[config.mk]
export PLATFORM = ihp-sg13g2
export DESIGN_NAME = mc_controller_flat
export DESIGN_NICKNAME = d
export VERILOG_FILES = /design/src/rtl/mc_controller_if.sv /design/src/rtl/mc_controller.sv /design/src/flat_wrapper.sv
export SDC_FILE = /design/constraint.sdc
export NUM_CORES = 1
export LEC_CHECK = 0
export BUFFER_PORTS_ARGS = -buffer_cell sg13g2_buf_2
export CORE_MARGIN = 17
export CORE_UTILIZATION = 35
export CTS_BUF_LIST = sg13g2_buf_4 sg13g2_buf_8
export CTS_CLUSTER_DIAMETER = 120
export CTS_CLUSTER_SIZE = 6
export DETAILED_ROUTE_END_ITERATION = 6
export SLEW_MARGIN = 20
export SYNTH_ARGS = -nofsm -noshare
export SYNTH_HDL_FRONTEND = slang
export SYNTH_SLANG_ARGS = --single-unit
[constraint.sdc]
create_clock -name clk -period 1.3 [get_ports clk]
set_input_delay 0.13 -clock clk [delete_from_list [all_inputs] [get_ports clk]]
set_output_delay 0.13 -clock clk [all_outputs]
set_load 0.01 [all_outputs]
[src/rtl/mc_controller_if.sv]
// Handshake and datapath-control bundle between the multicycle controller
// and its datapath/memory side.
interface mc_controller_if;
    logic [5:0] opcode;
    logic       mem_ready;

    logic       mem_req;
    logic       iord;
    logic       memwrite;
    logic       irwrite;
    logic       pcwrite;
    logic       branch;
    logic       regwrite;
    logic       regdst;
    logic       memtoreg;
    logic       alusrca;
    logic [1:0] alusrcb;
    logic [1:0] pcsrc;
    logic [1:0] aluop;
    logic       illegal_op;
    logic       instr_done;

    modport master (
        input  opcode, mem_ready,
        output mem_req, iord, memwrite, irwrite, pcwrite, branch, regwrite,
               regdst, memtoreg, alusrca, alusrcb, pcsrc, aluop,
               illegal_op, instr_done
    );

    modport slave (
        output opcode, mem_ready,
        input  mem_req, iord, memwrite, irwrite, pcwrite, branch, regwrite,
               regdst, memtoreg, alusrca, alusrcb, pcsrc, aluop,
               illegal_op, instr_done
    );
endinterface

[src/rtl/mc_controller.sv]
// Multicycle MIPS-subset main controller: Moore FSM sequencing the datapath
// through fetch/decode/execute plus a retired-instruction counter.
module mc_controller #(
    parameter int CNT_W = 16
) (
    input  logic             clk,
    input  logic             rst_n,
    mc_controller_if.master  bus,
    output logic [3:0]       state_o,
    output logic [CNT_W-1:0] retired
);

    typedef enum logic [3:0] {
        FETCH   = 4'd0,
        DECODE  = 4'd1,
        MEMADR  = 4'd2,
        MEMRD   = 4'd3,
        MEMWB   = 4'd4,
        MEMWR   = 4'd5,
        RTYPEEX = 4'd6,
        RTYPEWB = 4'd7,
        BEQEX   = 4'd8,
        ADDIEX  = 4'd9,
        ADDIWB  = 4'd10,
        JEX     = 4'd11
    } state_t;

    localparam logic [5:0] OP_LW   = 6'b100011;
    localparam logic [5:0] OP_SW   = 6'b101011;
    localparam logic [5:0] OP_RTYP = 6'b000000;
    localparam logic [5:0] OP_BEQ  = 6'b000100;
    localparam logic [5:0] OP_ADDI = 6'b001000;
    localparam logic [5:0] OP_J    = 6'b000010;

    state_t state;

    assign state_o = state;

    // NOTE: all state uses non-blocking assignments so every register samples
    // pre-edge values; reset is synchronous because the surrounding design
    // samples rst_n on the clock.
    always_ff @(posedge clk) begin
        if (!rst_n) begin
            state   <= FETCH;
            retired <= '0;
        end else begin
            if (bus.instr_done)
                retired <= retired + 1'b1;
            case (state)
                FETCH:   if (bus.mem_ready) state <= DECODE;
                DECODE: begin
                    case (bus.opcode)
                        OP_LW, OP_SW: state <= MEMADR;
                        OP_RTYP:      state <= RTYPEEX;
                        OP_BEQ:       state <= BEQEX;
                        OP_ADDI:      state <= ADDIEX;
                        OP_J:         state <= JEX;
                        default:      state <= FETCH;
                    endcase
                end
                MEMADR:  state <= (bus.opcode == OP_SW) ? MEMWR : MEMRD;
                MEMRD:   if (bus.mem_ready) state <= MEMWB;
                MEMWR:   if (bus.mem_ready) state <= FETCH;
                RTYPEEX: state <= RTYPEWB;
                ADDIEX:  state <= ADDIWB;
                default: state <= FETCH;
            endcase
        end
    end

    // NOTE: every output gets a default before the case so no latch is
    // inferred for outputs a state leaves unmentioned.
    always_comb begin
        bus.mem_req    = 1'b0;
        bus.iord       = 1'b0;
        bus.memwrite   = 1'b0;
        bus.irwrite    = 1'b0;
        bus.pcwrite    = 1'b0;
        bus.branch     = 1'b0;
        bus.regwrite   = 1'b0;
        bus.regdst     = 1'b0;
        bus.memtoreg   = 1'b0;
        bus.alusrca    = 1'b0;
        bus.alusrcb    = 2'b00;
        bus.pcsrc      = 2'b00;
        bus.aluop      = 2'b00;
        bus.illegal_op = 1'b0;
        bus.instr_done = 1'b0;
        case (state)
            FETCH: begin
                bus.mem_req = 1'b1;
                bus.alusrcb = 2'b01;
                bus.irwrite = bus.mem_ready;
                bus.pcwrite = bus.mem_ready;
            end
            DECODE: begin
                bus.alusrcb = 2'b11;
                case (bus.opcode)
                    OP_LW, OP_SW, OP_RTYP, OP_BEQ, OP_ADDI, OP_J: ;
                    default: bus.illegal_op = 1'b1;
                endcase
            end
            MEMADR, ADDIEX: begin
                bus.alusrca = 1'b1;
                bus.alusrcb = 2'b10;
            end
            MEMRD: begin
                bus.mem_req = 1'b1;
                bus.iord    = 1'b1;
            end
            MEMWR: begin
                // Write strobe is held for the whole wait; retirement only on completion.
                bus.mem_req    = 1'b1;
                bus.iord       = 1'b1;
                bus.memwrite   = 1'b1;
                bus.instr_done = bus.mem_ready;
            end
            MEMWB: begin
                bus.regwrite   = 1'b1;
                bus.memtoreg   = 1'b1;
                bus.instr_done = 1'b1;
            end
            RTYPEEX: begin
                bus.alusrca = 1'b1;
                bus.aluop   = 2'b10;
            end
            RTYPEWB: begin
                bus.regwrite   = 1'b1;
                bus.regdst     = 1'b1;
                bus.instr_done = 1'b1;
            end
            ADDIWB: begin
                bus.regwrite   = 1'b1;
                bus.instr_done = 1'b1;
            end
            BEQEX: begin
                bus.alusrca    = 1'b1;
                bus.aluop      = 2'b01;
                bus.pcsrc      = 2'b01;
                bus.branch     = 1'b1;
                bus.instr_done = 1'b1;
            end
            JEX: begin
                bus.pcsrc      = 2'b10;
                bus.pcwrite    = 1'b1;
                bus.instr_done = 1'b1;
            end
            default: ;
        endcase
    end

endmodule

[src/flat_wrapper.sv]
// flat-port wrapper written by rule: the top's interface ports become plain ports
module mc_controller_flat 
#(
    parameter int CNT_W = 16
)
  (clk, rst_n, state_o, retired, bus_opcode, bus_mem_ready, bus_mem_req, bus_iord, bus_memwrite, bus_irwrite, bus_pcwrite, bus_branch, bus_regwrite, bus_regdst, bus_memtoreg, bus_alusrca, bus_alusrcb, bus_pcsrc, bus_aluop, bus_illegal_op, bus_instr_done);
  mc_controller_if bus_i ();
  input  logic clk;
  input  logic rst_n;
  output logic [3:0] state_o;
  output logic [CNT_W-1:0] retired;
  input wire logic [$bits(bus_i.opcode)-1:0] bus_opcode;
  input wire logic [$bits(bus_i.mem_ready)-1:0] bus_mem_ready;
  output wire logic [$bits(bus_i.mem_req)-1:0] bus_mem_req;
  output wire logic [$bits(bus_i.iord)-1:0] bus_iord;
  output wire logic [$bits(bus_i.memwrite)-1:0] bus_memwrite;
  output wire logic [$bits(bus_i.irwrite)-1:0] bus_irwrite;
  output wire logic [$bits(bus_i.pcwrite)-1:0] bus_pcwrite;
  output wire logic [$bits(bus_i.branch)-1:0] bus_branch;
  output wire logic [$bits(bus_i.regwrite)-1:0] bus_regwrite;
  output wire logic [$bits(bus_i.regdst)-1:0] bus_regdst;
  output wire logic [$bits(bus_i.memtoreg)-1:0] bus_memtoreg;
  output wire logic [$bits(bus_i.alusrca)-1:0] bus_alusrca;
  output wire logic [$bits(bus_i.alusrcb)-1:0] bus_alusrcb;
  output wire logic [$bits(bus_i.pcsrc)-1:0] bus_pcsrc;
  output wire logic [$bits(bus_i.aluop)-1:0] bus_aluop;
  output wire logic [$bits(bus_i.illegal_op)-1:0] bus_illegal_op;
  output wire logic [$bits(bus_i.instr_done)-1:0] bus_instr_done;
  assign bus_i.opcode = bus_opcode;
  assign bus_i.mem_ready = bus_mem_ready;
  assign bus_mem_req = bus_i.mem_req;
  assign bus_iord = bus_i.iord;
  assign bus_memwrite = bus_i.memwrite;
  assign bus_irwrite = bus_i.irwrite;
  assign bus_pcwrite = bus_i.pcwrite;
  assign bus_branch = bus_i.branch;
  assign bus_regwrite = bus_i.regwrite;
  assign bus_regdst = bus_i.regdst;
  assign bus_memtoreg = bus_i.memtoreg;
  assign bus_alusrca = bus_i.alusrca;
  assign bus_alusrcb = bus_i.alusrcb;
  assign bus_pcsrc = bus_i.pcsrc;
  assign bus_aluop = bus_i.aluop;
  assign bus_illegal_op = bus_i.illegal_op;
  assign bus_instr_done = bus_i.instr_done;
  mc_controller #(.CNT_W(CNT_W)) u_core (.clk(clk), .rst_n(rst_n), .bus(bus_i), .state_o(state_o), .retired(retired));
endmodule
==> reports/summary.log, run 1 <==
qor: status.status complete, no violations
qor: sta.post_route_setup_tns 0 ns
qor: placement.dpl-instance-area 3180 µm²
qor: drt.vias_per_cell 5.50
qor: clocking.tritoncts.num_buffers 5
qor: sta.final-setup-viol-count 0
qor: worst_setup_path.setup.worst_path.start_class flip-flop
qor: power_and_ir_drop.seq_power_share 64.3%
qor: clocking.tritoncts built
qor: drt.drt_first_pass_iters 4
qor: placement.place_hpwl 4670 µm
qor: synth.synth_comb_area_leader simple AND/OR/NAND/NOR gates
qor: placement.pre_cts_ws 0.109 ns
qor: worst_setup_path.timing.critical_path.slowest_stage_cell sg13g2_dfrbpq_1
qor: worst_setup_path.cp_max_fo 8
qor: cells_and_area.most-common-layout-cells sg13g2_buf_2, sg13g2_nor2_1, sg13g2_tiehi
qor: die.num_io_pins 47
qor: grt.total_routing_usage_reported_by_global_routing 5.63%
qor: sta.final.min_clock_period 1.21 ns
qor: die.initial_utilization 36.7%
qor: min_path.min_path_cells 2
qor: worst_setup_path.data_arrival_critical_path 1.08 ns
qor: clocking.htreeDepth 2
qor: placement.place.port_buffers 46
qor: clocking.clock_tree.buffer_depth 2
qor: run.cap_violations 0
qor: worst_setup_path.crit_path_end_kind output port
qor: power_and_ir_drop.ir_drop 0.00172 V
qor: worst_setup_path.most_used_cell_along_the_critical_path sg13g2_buf_2
qor: synth.netlist_area 2620 µm²
qor: grt.antenna_found_initial 0
qor: cells_and_area.layout-drive-gt1-share 28.2%
qor: worst_setup_path.worstPathRequired 1.17 ns
qor: synth.synth_warnings 1
qor: sta.worst_slack 0.0930 ns
qor: power_and_ir_drop.internal_power 0.00106 W
qor: synth.synth.mux.area_fraction 0.692%
qor: sta.finalHoldViolations 0
qor: clocking.worstSkewPairLatency 0.19 ns
qor: synth.synth_xor_area_share 9.41%
qor: power_and_ir_drop.netSwitchingFraction 19.7%
qor: synth.synth_cells 177
qor: synth.postSynthAreaPerCell 14.8 µm²
qor: synth.yosys.area_share.simple 36.2%
qor: synth.synth-compound-area-share 8.71%
qor: worst_setup_path.crit-reg2reg-capture u_core.retired[2]$_SDFFE_PN0P_
qor: worst_setup_path.crit_path_cell_trace nand2b_2 -> a22oi_1 -> buf_8 -> buf_2 -> nor2_2 -> buf_2
qor: min_path.worstHoldPathType in -> reg
qor: sta.drv_fanout 0
qor: clocking.clkSinkCount 20
qor: synth.number_of_different_library_cells_in_the_post_synthesis_netlist 31
qor: drt.drt_first_iter_violations 80
qor: cells_and_area.final_common_cell sg13g2_buf_2
qor: placement.routabilityCongestion 0.491
qor: die.fp.dieH 121 µm
qor: sta.timing.clock.skew 0.00394 ns
qor: clocking.clkTransAtPathRegs 0.04 ns
qor: power_and_ir_drop.switching_power 0.000260 W
qor: power_and_ir_drop.power.density 398 nW/µm²
qor: power_and_ir_drop.leakagePower 250 nW
qor: drt.route.final.wire_length 5740 µm
qor: power_and_ir_drop.pwr-share-comb 14.0%
qor: cells_and_area.antenna_cells_inserted 0
qor: drt.final_antenna_violating_net_count 0
qor: grt.number_of_global_route_vias_before_repair 1480
qor: cells_and_area.area_growth 26.2%
qor: drt.drt-wirelength-per-cell 22.2 µm
qor: sta.final_max_slew_viol_count 0
qor: cells_and_area.postLayoutCellArea 3310 µm²
qor: sta.rsz_0062_raised_after_global_routing true
qor: power_and_ir_drop.p_clk_share 21.6%
qor: synth.sequential_share_of_the_synthesized_area 37.3%
qor: drt.drt_drc_violations_left 0
qor: drt.total_number_of_vias 1425
qor: grt.global_route.overflow_total 0
qor: sta.timing_worst_slew_pin_value 0.244 ns
qor: die.core_area 7150 µm²
qor: worst_setup_path.timing.reg2reg.setup_slack 0.15 ns
qor: die.placementRows 22
qor: sta.worst_slew_margin_rel 90.3%
qor: min_path.origin_of_the_worst_min_delay_path rst_n
qor: min_path.whs_endpoint u_core.retired[13]$_SDFFE_PN0P_
qor: clocking.cts_root_buffer sg13g2_buf_4
qor: synth.synth-seq-cells 20
qor: sta.final_min_period_over_clock_period 92.8%
qor: die.die_width 121 µm
qor: worst_setup_path.worst_reg2reg_path_startpoint u_core.state_o[0]$_SDFFE_PN0P_
qor: grt.maximum_number_of_pins_on_one_net_before_global_route_repair 9
qor: die.die-area 14500 µm²
qor: cells_and_area.final_nets 270
qor: worst_setup_path.critPathMaxStageDelay 0.26 ns
qor: sta.fmax 0.828 GHz
qor: worst_setup_path.critical_setup_path_kind reg -> out
qor: worst_setup_path.rr_worst_depth 6
qor: grt.grt_pass1_wl 9110 µm
qor: die.tapcell.inserted 0
-- per-layer routing --
metal | wire length, µm | global-route usage (%) | vias to the layer above
Metal5 | 0 | 0 | -
Metal3 | 2670 | 9.23 | 17
Metal2 | 2970 | 13.8 | 640
Metal1 | - | - | 768
Metal4 | 92 | 0 | 0
-- area by class of cell --
cell class / count / area [µm²]
fillers: 456 / 3830
multi-input cells: 136 / 1460
flip-flops and latches: 20 / 982
repair buffers: 68 / 601
tie cells: 20 / 145
clock buffers: 5 / 72.6
inverters: 10 / 56.2
-- power by group through the flow --
stage	Sequential [W]	Combinational [W]	Clock (W)
2_1_floorplan	0.000858	0.000114	0
3_3_place_gp	0.000858	0.000177	0
3_5_place_dp	0.000858	0.000178	0
4_1_cts	0.000848	0.000179	0.000294
5_1_grt	0.000849	0.000209	0.000314
6_report	0.000848	0.000185	0.000285
-- critical path, delay by kind of cell, from the launching register on --
family                 cells  cell delay, ns
AOI/OAI and AO/OA          1            0.13
buffers and inverters      3            0.33
DFF                        1            0.26
and+or+nand+nor            2            0.17
-- sequential cells by signal (all words and copies together) (netlist names) --
register / flops
u_core.state_o: 4
u_core.retired: 16
-- metrics by stage --
| stage | util [%] | hold slack, ns | std cells | power, W |
|---|---|---|---|---|
| final | 46.3 | 0.117 | 259 | 0.00132 |
| after global routing | 46.3 | 0.119 | 259 | 0.00137 |
| after CTS | 45.7 | 0.114 | 254 | 0.00132 |
| after detailed placement | 44.5 | 0.312 | 249 | 0.00104 |
| after global placement | 44.5 | 0.314 | 249 | 0.00103 |
| after floorplan | - | 0.217 | 196 | 0.000971 |
-- kinds of logic after synthesis --
family,count (synthesis)
compound gates,23
xor+xnor,17
buf+inv,20
flops,20
other cells,1
simple gates,95
mux,1
-- Yosys cell counts (all sizes together) --
cell type | count | area [µm²]
inv | 10 | 54.4
mux2 | 1 | 18.1
a22oi | 1 | 10.8
nor2 | 28 | 210
o21ai | 12 | 109
or4 | 3 | 43.5
a21o | 2 | 25.4
dfrbpq | 20 | 980
nor3 | 10 | 98.0
nand4 | 2 | 21.8
xor2 | 3 | 43.5
tiehi | 1 | 7.26
buf | 10 | 138
and4 | 2 | 29.0
nor4 | 12 | 196
or2 | 2 | 18.1
xnor2 | 14 | 203
a221oi | 2 | 29.0
nor2b | 4 | 43.5
a21oi | 6 | 54.4
nand2b | 2 | 23.6
and2 | 7 | 63.5
and3 | 4 | 50.8
nand3 | 8 | 72.6
nand2 | 11 | 79.8
-- timing repair --
action	in CTS	in global routing
pin swaps	0	2
setup buffers	0	5
hold endpoints to repair	0	0
hold buffers	0	0
resized for setup	3	4
endpoints found under the setup margin	5	11
-- worst max-delay path by stage --
stage / startpoint / endpoint / slack, ns
after floorplan: u_core.state_o[3]$_SDFFE_PN0P_ / u_core.retired[4]$_SDFFE_PN0P_ / 0.20
after global placement: u_core.state_o[2]$_SDFFE_PN0P_ / bus_pcwrite / 0.11
after detailed placement: u_core.state_o[2]$_SDFFE_PN0P_ / bus_pcwrite / 0.11
after CTS: u_core.state_o[2]$_SDFFE_PN0P_ / bus_regwrite / 0.03
after global routing: u_core.state_o[0]$_SDFFE_PN0P_ / bus_instr_done / -0.02
final: u_core.state_o[0]$_SDFFE_PN0P_ / bus_instr_done / 0.09
Note: power is estimated with default switching activity, not from simulation.
==> run 2: changes to the inputs <==
--- a/config.mk
+++ b/config.mk
@@ -6,7 +6,6 @@
 export NUM_CORES = 1
 export LEC_CHECK = 0
 export BUFFER_PORTS_ARGS = -buffer_cell sg13g2_buf_2
-export CORE_MARGIN = 17
 export CORE_UTILIZATION = 35
 export CTS_BUF_LIST = sg13g2_buf_4 sg13g2_buf_8
 export CTS_CLUSTER_DIAMETER = 120
==> run 2 against run 1 <==
Against the previous run: worst setup slack better by 0.024 ns; flip-flop and latch count unchanged; global-route usage down 0.27 points; critical path type unchanged; critical endpoint unchanged; largest power group unchanged.
==> reports/summary.log, run 2 (synthesis results as in run 1) <==
qor: status.status complete, no violations [unchanged]
qor: sta.final-setup-viol-count 0 [unchanged]
qor: drt.metal3WireLength 2580 µm [was 2670 µm]
qor: sta.rsz_0062_raised_after_global_routing false [was true]
qor: drt.drt-metal2-wl 2970 µm [about the same]
qor: worst_setup_path.worstPathRequired 1.17 ns [about the same]
qor: drt.final_antenna_violating_net_count 0 [unchanged]
qor: drt.drt_first_pass_iters 4 [unchanged]
qor: cells_and_area.postLayoutCellArea 3300 µm² [was 3310 µm²]
qor: worst_setup_path.crit_path_cell_trace nand2b_2 -> a22oi_1 -> buf_8 -> buf_1 -> nor2_2 -> buf_2 [was nand2b_2 -> a22oi_1 -> buf_8 -> buf_2 -> nor2_2 -> buf_2]
qor: cells_and_area.final_core_utilization 46.2% [was 46.3%]
qor: drt.route.final.wire_length 5630 µm [was 5740 µm]
qor: placement.dpl-instance-area 3190 µm² [was 3180 µm²]
qor: die.tapcell.inserted 0 [unchanged]
qor: worst_setup_path.setup.worst_path.start_class flip-flop [unchanged]
qor: worst_setup_path.worst_reg2reg_path_startpoint u_core.retired[3]$_SDFFE_PN0P_ [was u_core.state_o[0]$_SDFFE_PN0P_]
qor: cells_and_area.multi_input_area 1460 µm² [unchanged]
qor: cells_and_area.antenna_cells_inserted 0 [unchanged]
qor: worst_setup_path.timing.critical_path.slowest_stage_cell sg13g2_dfrbpq_1 [unchanged]
qor: clocking.cts_root_buffer sg13g2_buf_4 [unchanged]
qor: sta.worst_slew_margin_rel 91.1% [was 90.3%]
qor: cells_and_area.regArea 982 µm² [unchanged]
qor: worst_setup_path.critPathMaxStageDelay 0.19 ns [was 0.26 ns]
qor: worst_setup_path.crit_path_end_kind output port [unchanged]
qor: cells_and_area.area_growth 25.9% [was 26.2%]
qor: grt.maximum_number_of_pins_on_one_net_before_global_route_repair 9 [unchanged]
qor: drt.drt-wirelength-per-cell 21.9 µm [was 22.2 µm]
qor: min_path.whs_endpoint u_core.retired[13]$_SDFFE_PN0P_ [unchanged]
qor: clocking.clock_tree.buffer_depth 2 [unchanged]
qor: sta.post_route_setup_tns 0 ns [unchanged]
qor: die.fp.dieH 122 µm [was 121 µm]
qor: sta.worst_slack 0.117 ns [was 0.0930 ns]
qor: clocking.tritoncts.num_buffers 5 [unchanged]
qor: power_and_ir_drop.leakagePower 250 nW [about the same]
qor: cells_and_area.layout-drive-gt1-share 28.4% [was 28.2%]
qor: sta.final.min_clock_period 1.18 ns [was 1.21 ns]
qor: worst_setup_path.crit-reg2reg-capture u_core.retired[13]$_SDFFE_PN0P_ [was u_core.retired[2]$_SDFFE_PN0P_]
qor: min_path.origin_of_the_worst_min_delay_path rst_n [unchanged]
qor: sta.final_min_period_over_clock_period 91.0% [was 92.8%]
qor: die.placementRows 22 [unchanged]
qor: drt.total_number_of_vias 1405 [was 1425]
qor: placement.place_hpwl 4520 µm [was 4670 µm]
qor: cells_and_area.largest_reg_flops 16 [unchanged]
qor: cells_and_area.largest-register u_core.retired [unchanged]
qor: grt.number_of_global_route_vias_before_repair 1481 [was 1480]
qor: min_path.min_path_cells 2 [unchanged]
qor: cells_and_area.most-common-layout-cells sg13g2_buf_2, sg13g2_nor2_1, sg13g2_tiehi [unchanged]
qor: grt.grt_pass1_wl 8830 µm [was 9110 µm]
qor: worst_setup_path.data_arrival_critical_path 1.05 ns [was 1.08 ns]
qor: worst_setup_path.timing.reg2reg.setup_slack 0.13 ns [was 0.15 ns]
qor: sta.drv_fanout 0 [unchanged]
qor: cells_and_area.final_nets 268 [was 270]
qor: clocking.worstSkewPairLatency 0.19 ns [about the same]
qor: power_and_ir_drop.power.density 399 nW/µm² [was 398 nW/µm²]
qor: sta.hold_slack 0.112 ns [was 0.117 ns]
qor: drt.length_of_routed_metal4_wiring 79 µm [was 92 µm]
qor: die.die-area 14800 µm² [was 14500 µm²]
qor: grt.antenna_found_initial 0 [unchanged]
qor: sta.fmax 0.845 GHz [was 0.828 GHz]
qor: run.cap_violations 0 [unchanged]
qor: sta.finalHoldViolations 0 [unchanged]
qor: clocking.tritoncts built [unchanged]
qor: drt.drt_drc_violations_left 0 [unchanged]
qor: placement.pre_cts_ws 0.102 ns [was 0.109 ns]
qor: placement.place.port_buffers 46 [unchanged]
qor: drt.vias_per_cell 5.47 [was 5.50]
qor: sta.timing_worst_slew_pin_value 0.224 ns [was 0.244 ns]
qor: sta.timing.clock.skew 0.00488 ns [was 0.00394 ns]
qor: die.initial_utilization 36.7% [unchanged]
qor: clocking.htreeDepth 2 [unchanged]
qor: drt.drt_first_iter_violations 98 [was 80]
qor: placement.routabilityCongestion 0.496 [was 0.491]
qor: die.core_area 7150 µm² [unchanged]
qor: grt.total_routing_usage_reported_by_global_routing 5.37% [was 5.63%]
qor: grt.global_route.overflow_total 0 [unchanged]
qor: worst_setup_path.critical_setup_path_kind reg -> out [unchanged]
qor: cells_and_area.final_common_cell sg13g2_buf_2 [unchanged]
qor: power_and_ir_drop.ir_drop 0.00299 V [was 0.00172 V]
qor: worst_setup_path.cp_max_fo 8 [unchanged]
qor: min_path.worstHoldPathType in -> reg [unchanged]
qor: sta.final_max_slew_viol_count 0 [unchanged]
qor: cells_and_area.nFillCells 453 [was 456]
qor: worst_setup_path.rr_worst_depth 6 [unchanged]
qor: clocking.clkTransAtPathRegs 0.04 ns [about the same]
qor: clocking.clkSinkCount 20 [unchanged]
qor: die.die_width 122 µm [was 121 µm]
qor: die.num_io_pins 47 [unchanged]
-- run 2: cell types whose count changed in the layout (fill, tap and decap cells not counted), sizes merged --
cell  change
buf       -2
-- run 2: layout make-up --
type	instances	share of cell area (%)
inverter	10	1.70
timing repair buffer	66	17.9
sequential	20	29.7
tie	20	4.40
multi-input combinational	136	44.1
clock buffer	5	2.20
-- run 2: critical path, delay by kind of cell, from the launching register on --
kind / cells / cell delay (ns)
flops: 1 / 0.19
compound gates: 1 / 0.13
buf+inv: 3 / 0.34
simple gates: 2 / 0.20
-- run 2: layer usage --
layer | part of all wire (%) | global-route usage, %
Metal5 | 0 | 0
Metal4 | 1.4 | 0
Metal3 | 46 | 9.05
Metal2 | 53 | 12.8
-- run 2: how the worst max path moves through the flow --
stage	slack, ns	end	from
global placement	0.12	u_core.retired[13]$_SDFFE_PN0P_	u_core.retired[3]$_SDFFE_PN0P_
detailed placement	0.10	u_core.retired[13]$_SDFFE_PN0P_	u_core.retired[6]$_SDFFE_PN0P_
CTS	0.06	bus_mem_req	u_core.state_o[1]$_SDFFE_PN0P_
global route	0.01	bus_instr_done	u_core.state_o[1]$_SDFFE_PN0P_
floorplan	0.20	u_core.retired[4]$_SDFFE_PN0P_	u_core.state_o[3]$_SDFFE_PN0P_
finish	0.12	bus_instr_done	u_core.state_o[1]$_SDFFE_PN0P_
-- run 2: repair_timing --
action                     CTS  global route
setup buffers                0             2
setup endpoints to repair    0            11
hold buffers                 0             0
resized for setup            0             8
-- run 2: power breakdown --
group	internal, W	total (W)	switching, W
clock network	0.000141	0.000282	0.000141
registers	0.000842	0.000848	0.00000575
logic	0.0000762	0.000189	0.000113
total	0.00106	0.00132	0.000259
-- run 2: metrics by stage --
step | total power [W] | cells
3_5_place_dp | 0.00104 | 250
2_1_floorplan | 0.000971 | 196
4_1_cts | 0.00132 | 255
5_1_grt | 0.00137 | 257
6_report | 0.00132 | 257
3_3_place_gp | 0.00104 | 250
==> run 3: changes to the inputs <==
--- a/config.mk
+++ b/config.mk
@@ -11,6 +11,7 @@
 export CTS_CLUSTER_DIAMETER = 120
 export CTS_CLUSTER_SIZE = 6
 export DETAILED_ROUTE_END_ITERATION = 6
+export RECOVER_POWER = 25
 export SLEW_MARGIN = 20
 export SYNTH_ARGS = -nofsm -noshare
 export SYNTH_HDL_FRONTEND = slang
==> run 3 against run 2 <==
Against the previous run: total power is 0.14% lower; sequential power about the same; global-route usage is the same; critical endpoint unchanged; largest cell class unchanged; highest routed layer unchanged.
==> reports/summary.log, run 3 (synthesis results as in run 1) <==
qor: status.status complete, no violations [unchanged]
qor: sta.final_min_period_over_clock_period 91.1% [was 91.0%]
qor: power_and_ir_drop.internal_power 0.00106 W [about the same]
qor: power_and_ir_drop.power.density 402 nW/µm² [was 399 nW/µm²]
qor: power_and_ir_drop.leakagePower 250 nW [about the same]
qor: die.placementRows 22 [unchanged]
qor: grt.antenna_found_initial 0 [unchanged]
qor: grt.global_route.overflow_total 0 [unchanged]
qor: power_and_ir_drop.pwr-share-comb 14.4% [was 14.3%]
qor: sta.final_max_slew_viol_count 0 [unchanged]
qor: drt.vias_per_cell 5.39 [was 5.47]
qor: sta.finalHoldViolations 0 [unchanged]
qor: sta.worst_slew_margin_rel 91.1% [about the same]
qor: clocking.htreeDepth 2 [unchanged]
qor: clocking.tritoncts.num_buffers 5 [unchanged]
qor: power_and_ir_drop.switching_power 0.000257 W [was 0.000259 W]
qor: worst_setup_path.critical_setup_path_kind reg -> out [unchanged]
qor: worst_setup_path.critical_path.top_delay_family buffers and inverters [unchanged]
qor: power_and_ir_drop.seq_power_share 64.4% [was 64.3%]
qor: power_and_ir_drop.netSwitchingFraction 19.5% [was 19.6%]
qor: worst_setup_path.path_buf_inv 3 [unchanged]
qor: cells_and_area.largest-register u_core.retired [unchanged]
qor: drt.total_number_of_vias 1384 [was 1405]
qor: worst_setup_path.worstPathRequired 1.17 ns [about the same]
qor: die.core_area 7150 µm² [unchanged]
qor: die.die-area 14800 µm² [unchanged]
qor: drt.drt_drc_violations_left 0 [unchanged]
qor: worst_setup_path.crit_path_end_kind output port [unchanged]
qor: die.initial_utilization 36.7% [unchanged]
qor: drt.drt_first_iter_violations 70 [was 98]
qor: worst_setup_path.timing.critical_path.slowest_stage_cell sg13g2_dfrbpq_1 [unchanged]
qor: worst_setup_path.crit_path_cell_trace nand2b_2 -> a22oi_1 -> buf_8 -> buf_1 -> nor2_2 -> buf_2 [unchanged]
qor: sta.rsz_0062_raised_after_global_routing false [unchanged]
qor: cells_and_area.final_nets 268 [unchanged]
qor: clocking.cts_root_buffer sg13g2_buf_4 [unchanged]
qor: cells_and_area.layout-drive-gt1-share 23.0% [was 28.4%]
qor: die.tapcell.inserted 0 [unchanged]
qor: cells_and_area.antenna_cells_inserted 0 [unchanged]
qor: drt.final_antenna_violating_net_count 0 [unchanged]
qor: die.fp.dieH 122 µm [unchanged]
qor: grt.maximum_number_of_pins_on_one_net_before_global_route_repair 9 [unchanged]
qor: worst_setup_path.critPathMaxStageDelay 0.19 ns [about the same]
qor: grt.grt_pass1_wl 8830 µm [unchanged]
qor: clocking.clock_tree.buffer_depth 2 [unchanged]
qor: run.cap_violations 0 [unchanged]
qor: power_and_ir_drop.p_clk_share 21.2% [was 21.4%]
qor: cells_and_area.most-common-layout-cells sg13g2_buf_2, sg13g2_buf_1, sg13g2_nor2_1 [was sg13g2_buf_2, sg13g2_nor2_1, sg13g2_tiehi]
qor: drt.length_of_routed_metal4_wiring 38 µm [was 79 µm]
qor: sta.final.min_clock_period 1.18 ns [about the same]
qor: sta.timing.clock.skew 0.00501 ns [was 0.00488 ns]
qor: drt.metal3WireLength 2580 µm [about the same]
qor: drt.drt-wirelength-per-cell 21.8 µm [was 21.9 µm]
qor: placement.place_hpwl 4520 µm [unchanged]
qor: cells_and_area.area_growth 24.9% [was 25.9%]
qor: min_path.worstHoldPathType in -> reg [unchanged]
qor: sta.drv_fanout 0 [unchanged]
qor: placement.place.port_buffers 46 [unchanged]
qor: die.num_io_pins 47 [unchanged]
qor: die.die_width 122 µm [unchanged]
qor: clocking.worstSkewPairLatency 0.19 ns [about the same]
qor: sta.fmax 0.845 GHz [about the same]
qor: worst_setup_path.data_arrival_critical_path 1.05 ns [about the same]
qor: cells_and_area.largest_reg_flops 16 [unchanged]
qor: sta.final-setup-viol-count 0 [unchanged]
qor: worst_setup_path.cp_max_fo 8 [unchanged]
qor: power_and_ir_drop.ir_drop 0.00299 V [about the same]
qor: clocking.tritoncts built [unchanged]
qor: placement.routabilityCongestion 0.496 [unchanged]
qor: grt.total_routing_usage_reported_by_global_routing 5.37% [unchanged]
qor: sta.timing_worst_slew_pin_value 0.224 ns [about the same]
qor: cells_and_area.final_common_cell sg13g2_buf_2 [unchanged]
qor: clocking.clkTransAtPathRegs 0.04 ns [about the same]
qor: drt.drt_first_pass_iters 4 [unchanged]
qor: drt.route.final.wire_length 5610 µm [was 5630 µm]
qor: clocking.hold_buffers 0 [unchanged]
qor: cells_and_area.final_core_utilization 45.9% [was 46.2%]
qor: worst_setup_path.setup.worst_path.start_class flip-flop [unchanged]
qor: drt.drt-metal2-wl 3000 µm [was 2970 µm]
qor: clocking.clkSinkCount 20 [unchanged]
qor: grt.number_of_global_route_vias_before_repair 1481 [unchanged]
qor: sta.post_route_setup_tns 0 ns [unchanged]
run 3: what timing repair did:
action | in CTS | in global routing
gates resized for setup | 0 | 8
endpoints found under the setup margin | 0 | 11
endpoints found under the hold margin | 0 | 0
setup buffers | 0 | 2
run 3: cell type report:
cell class	count	area (µm²)
flip-flops and latches	20	982
tie cells	20	145
repair buffers	66	566
inverters	10	56.2
clock buffers	5	72.6
fillers	457	3870
multi-input cells	136	1460
run 3: through the flow:
stage | hold WS (ns) | cells | total power, W | area [µm²] | worst slack (ns)
2_1_floorplan | 0.217 | 196 | 0.000971 | 2760 | 0.202
3_3_place_gp | 0.313 | 250 | 0.00104 | 3190 | 0.123
3_5_place_dp | 0.313 | 250 | 0.00104 | 3190 | 0.102
4_1_cts | 0.111 | 255 | 0.00132 | 3260 | 0.0643
5_1_grt | 0.102 | 257 | 0.00137 | 3280 | 0.0128
6_report | 0.113 | 257 | 0.00132 | 3280 | 0.116
run 3: path summary, 6_finish.rpt:
| kind | startpoint | to | slack [ns] | cells past startpoint |
|---|---|---|---|---|
| max | u_core.state_o[1]$_SDFFE_PN0P_ | bus_instr_done | 0.12 | 6 |
| min | rst_n | u_core.retired[13]$_SDFFE_PN0P_ | 0.11 | 2 |
| max reg2reg | u_core.retired[6]$_SDFFE_PN0P_ | u_core.retired[13]$_SDFFE_PN0P_ | 0.13 | 6 |
| min reg2reg | u_core.retired[15]$_SDFFE_PN0P_ | u_core.retired[15]$_SDFFE_PN0P_ | 0.33 | 2 |
run 3: layer usage:
metal / GRT usage [%] / share of wire [%] / vias to the layer above
Metal5: 0 / 0 / -
Metal4: 0 / 0.68 / 0
Metal3: 9.05 / 46 / 8
Metal2: 12.8 / 53 / 614
Metal1: - / - / 762
run 3: worst reg2reg max path: stages, from the launching register on:
cell and delay (ns):
sg13g2_dfrbpq_1 0.23, sg13g2_and3_1 0.18, sg13g2_nand4_1 0.16, sg13g2_buf_4 0.12, sg13g2_nor4_1 0.14, sg13g2_xor2_1 0.14
sg13g2_and2_1 0.09
run 3: power by group through the flow:
stage / combinational (W) / sequential [W] / clock (W)
global route: 0.000209 / 0.000848 / 0.000314
floorplan: 0.000114 / 0.000858 / 0
CTS: 0.000184 / 0.000846 / 0.000289
finish: 0.000189 / 0.000848 / 0.000280
detailed placement: 0.000183 / 0.000857 / 0
global placement: 0.000183 / 0.000857 / 0
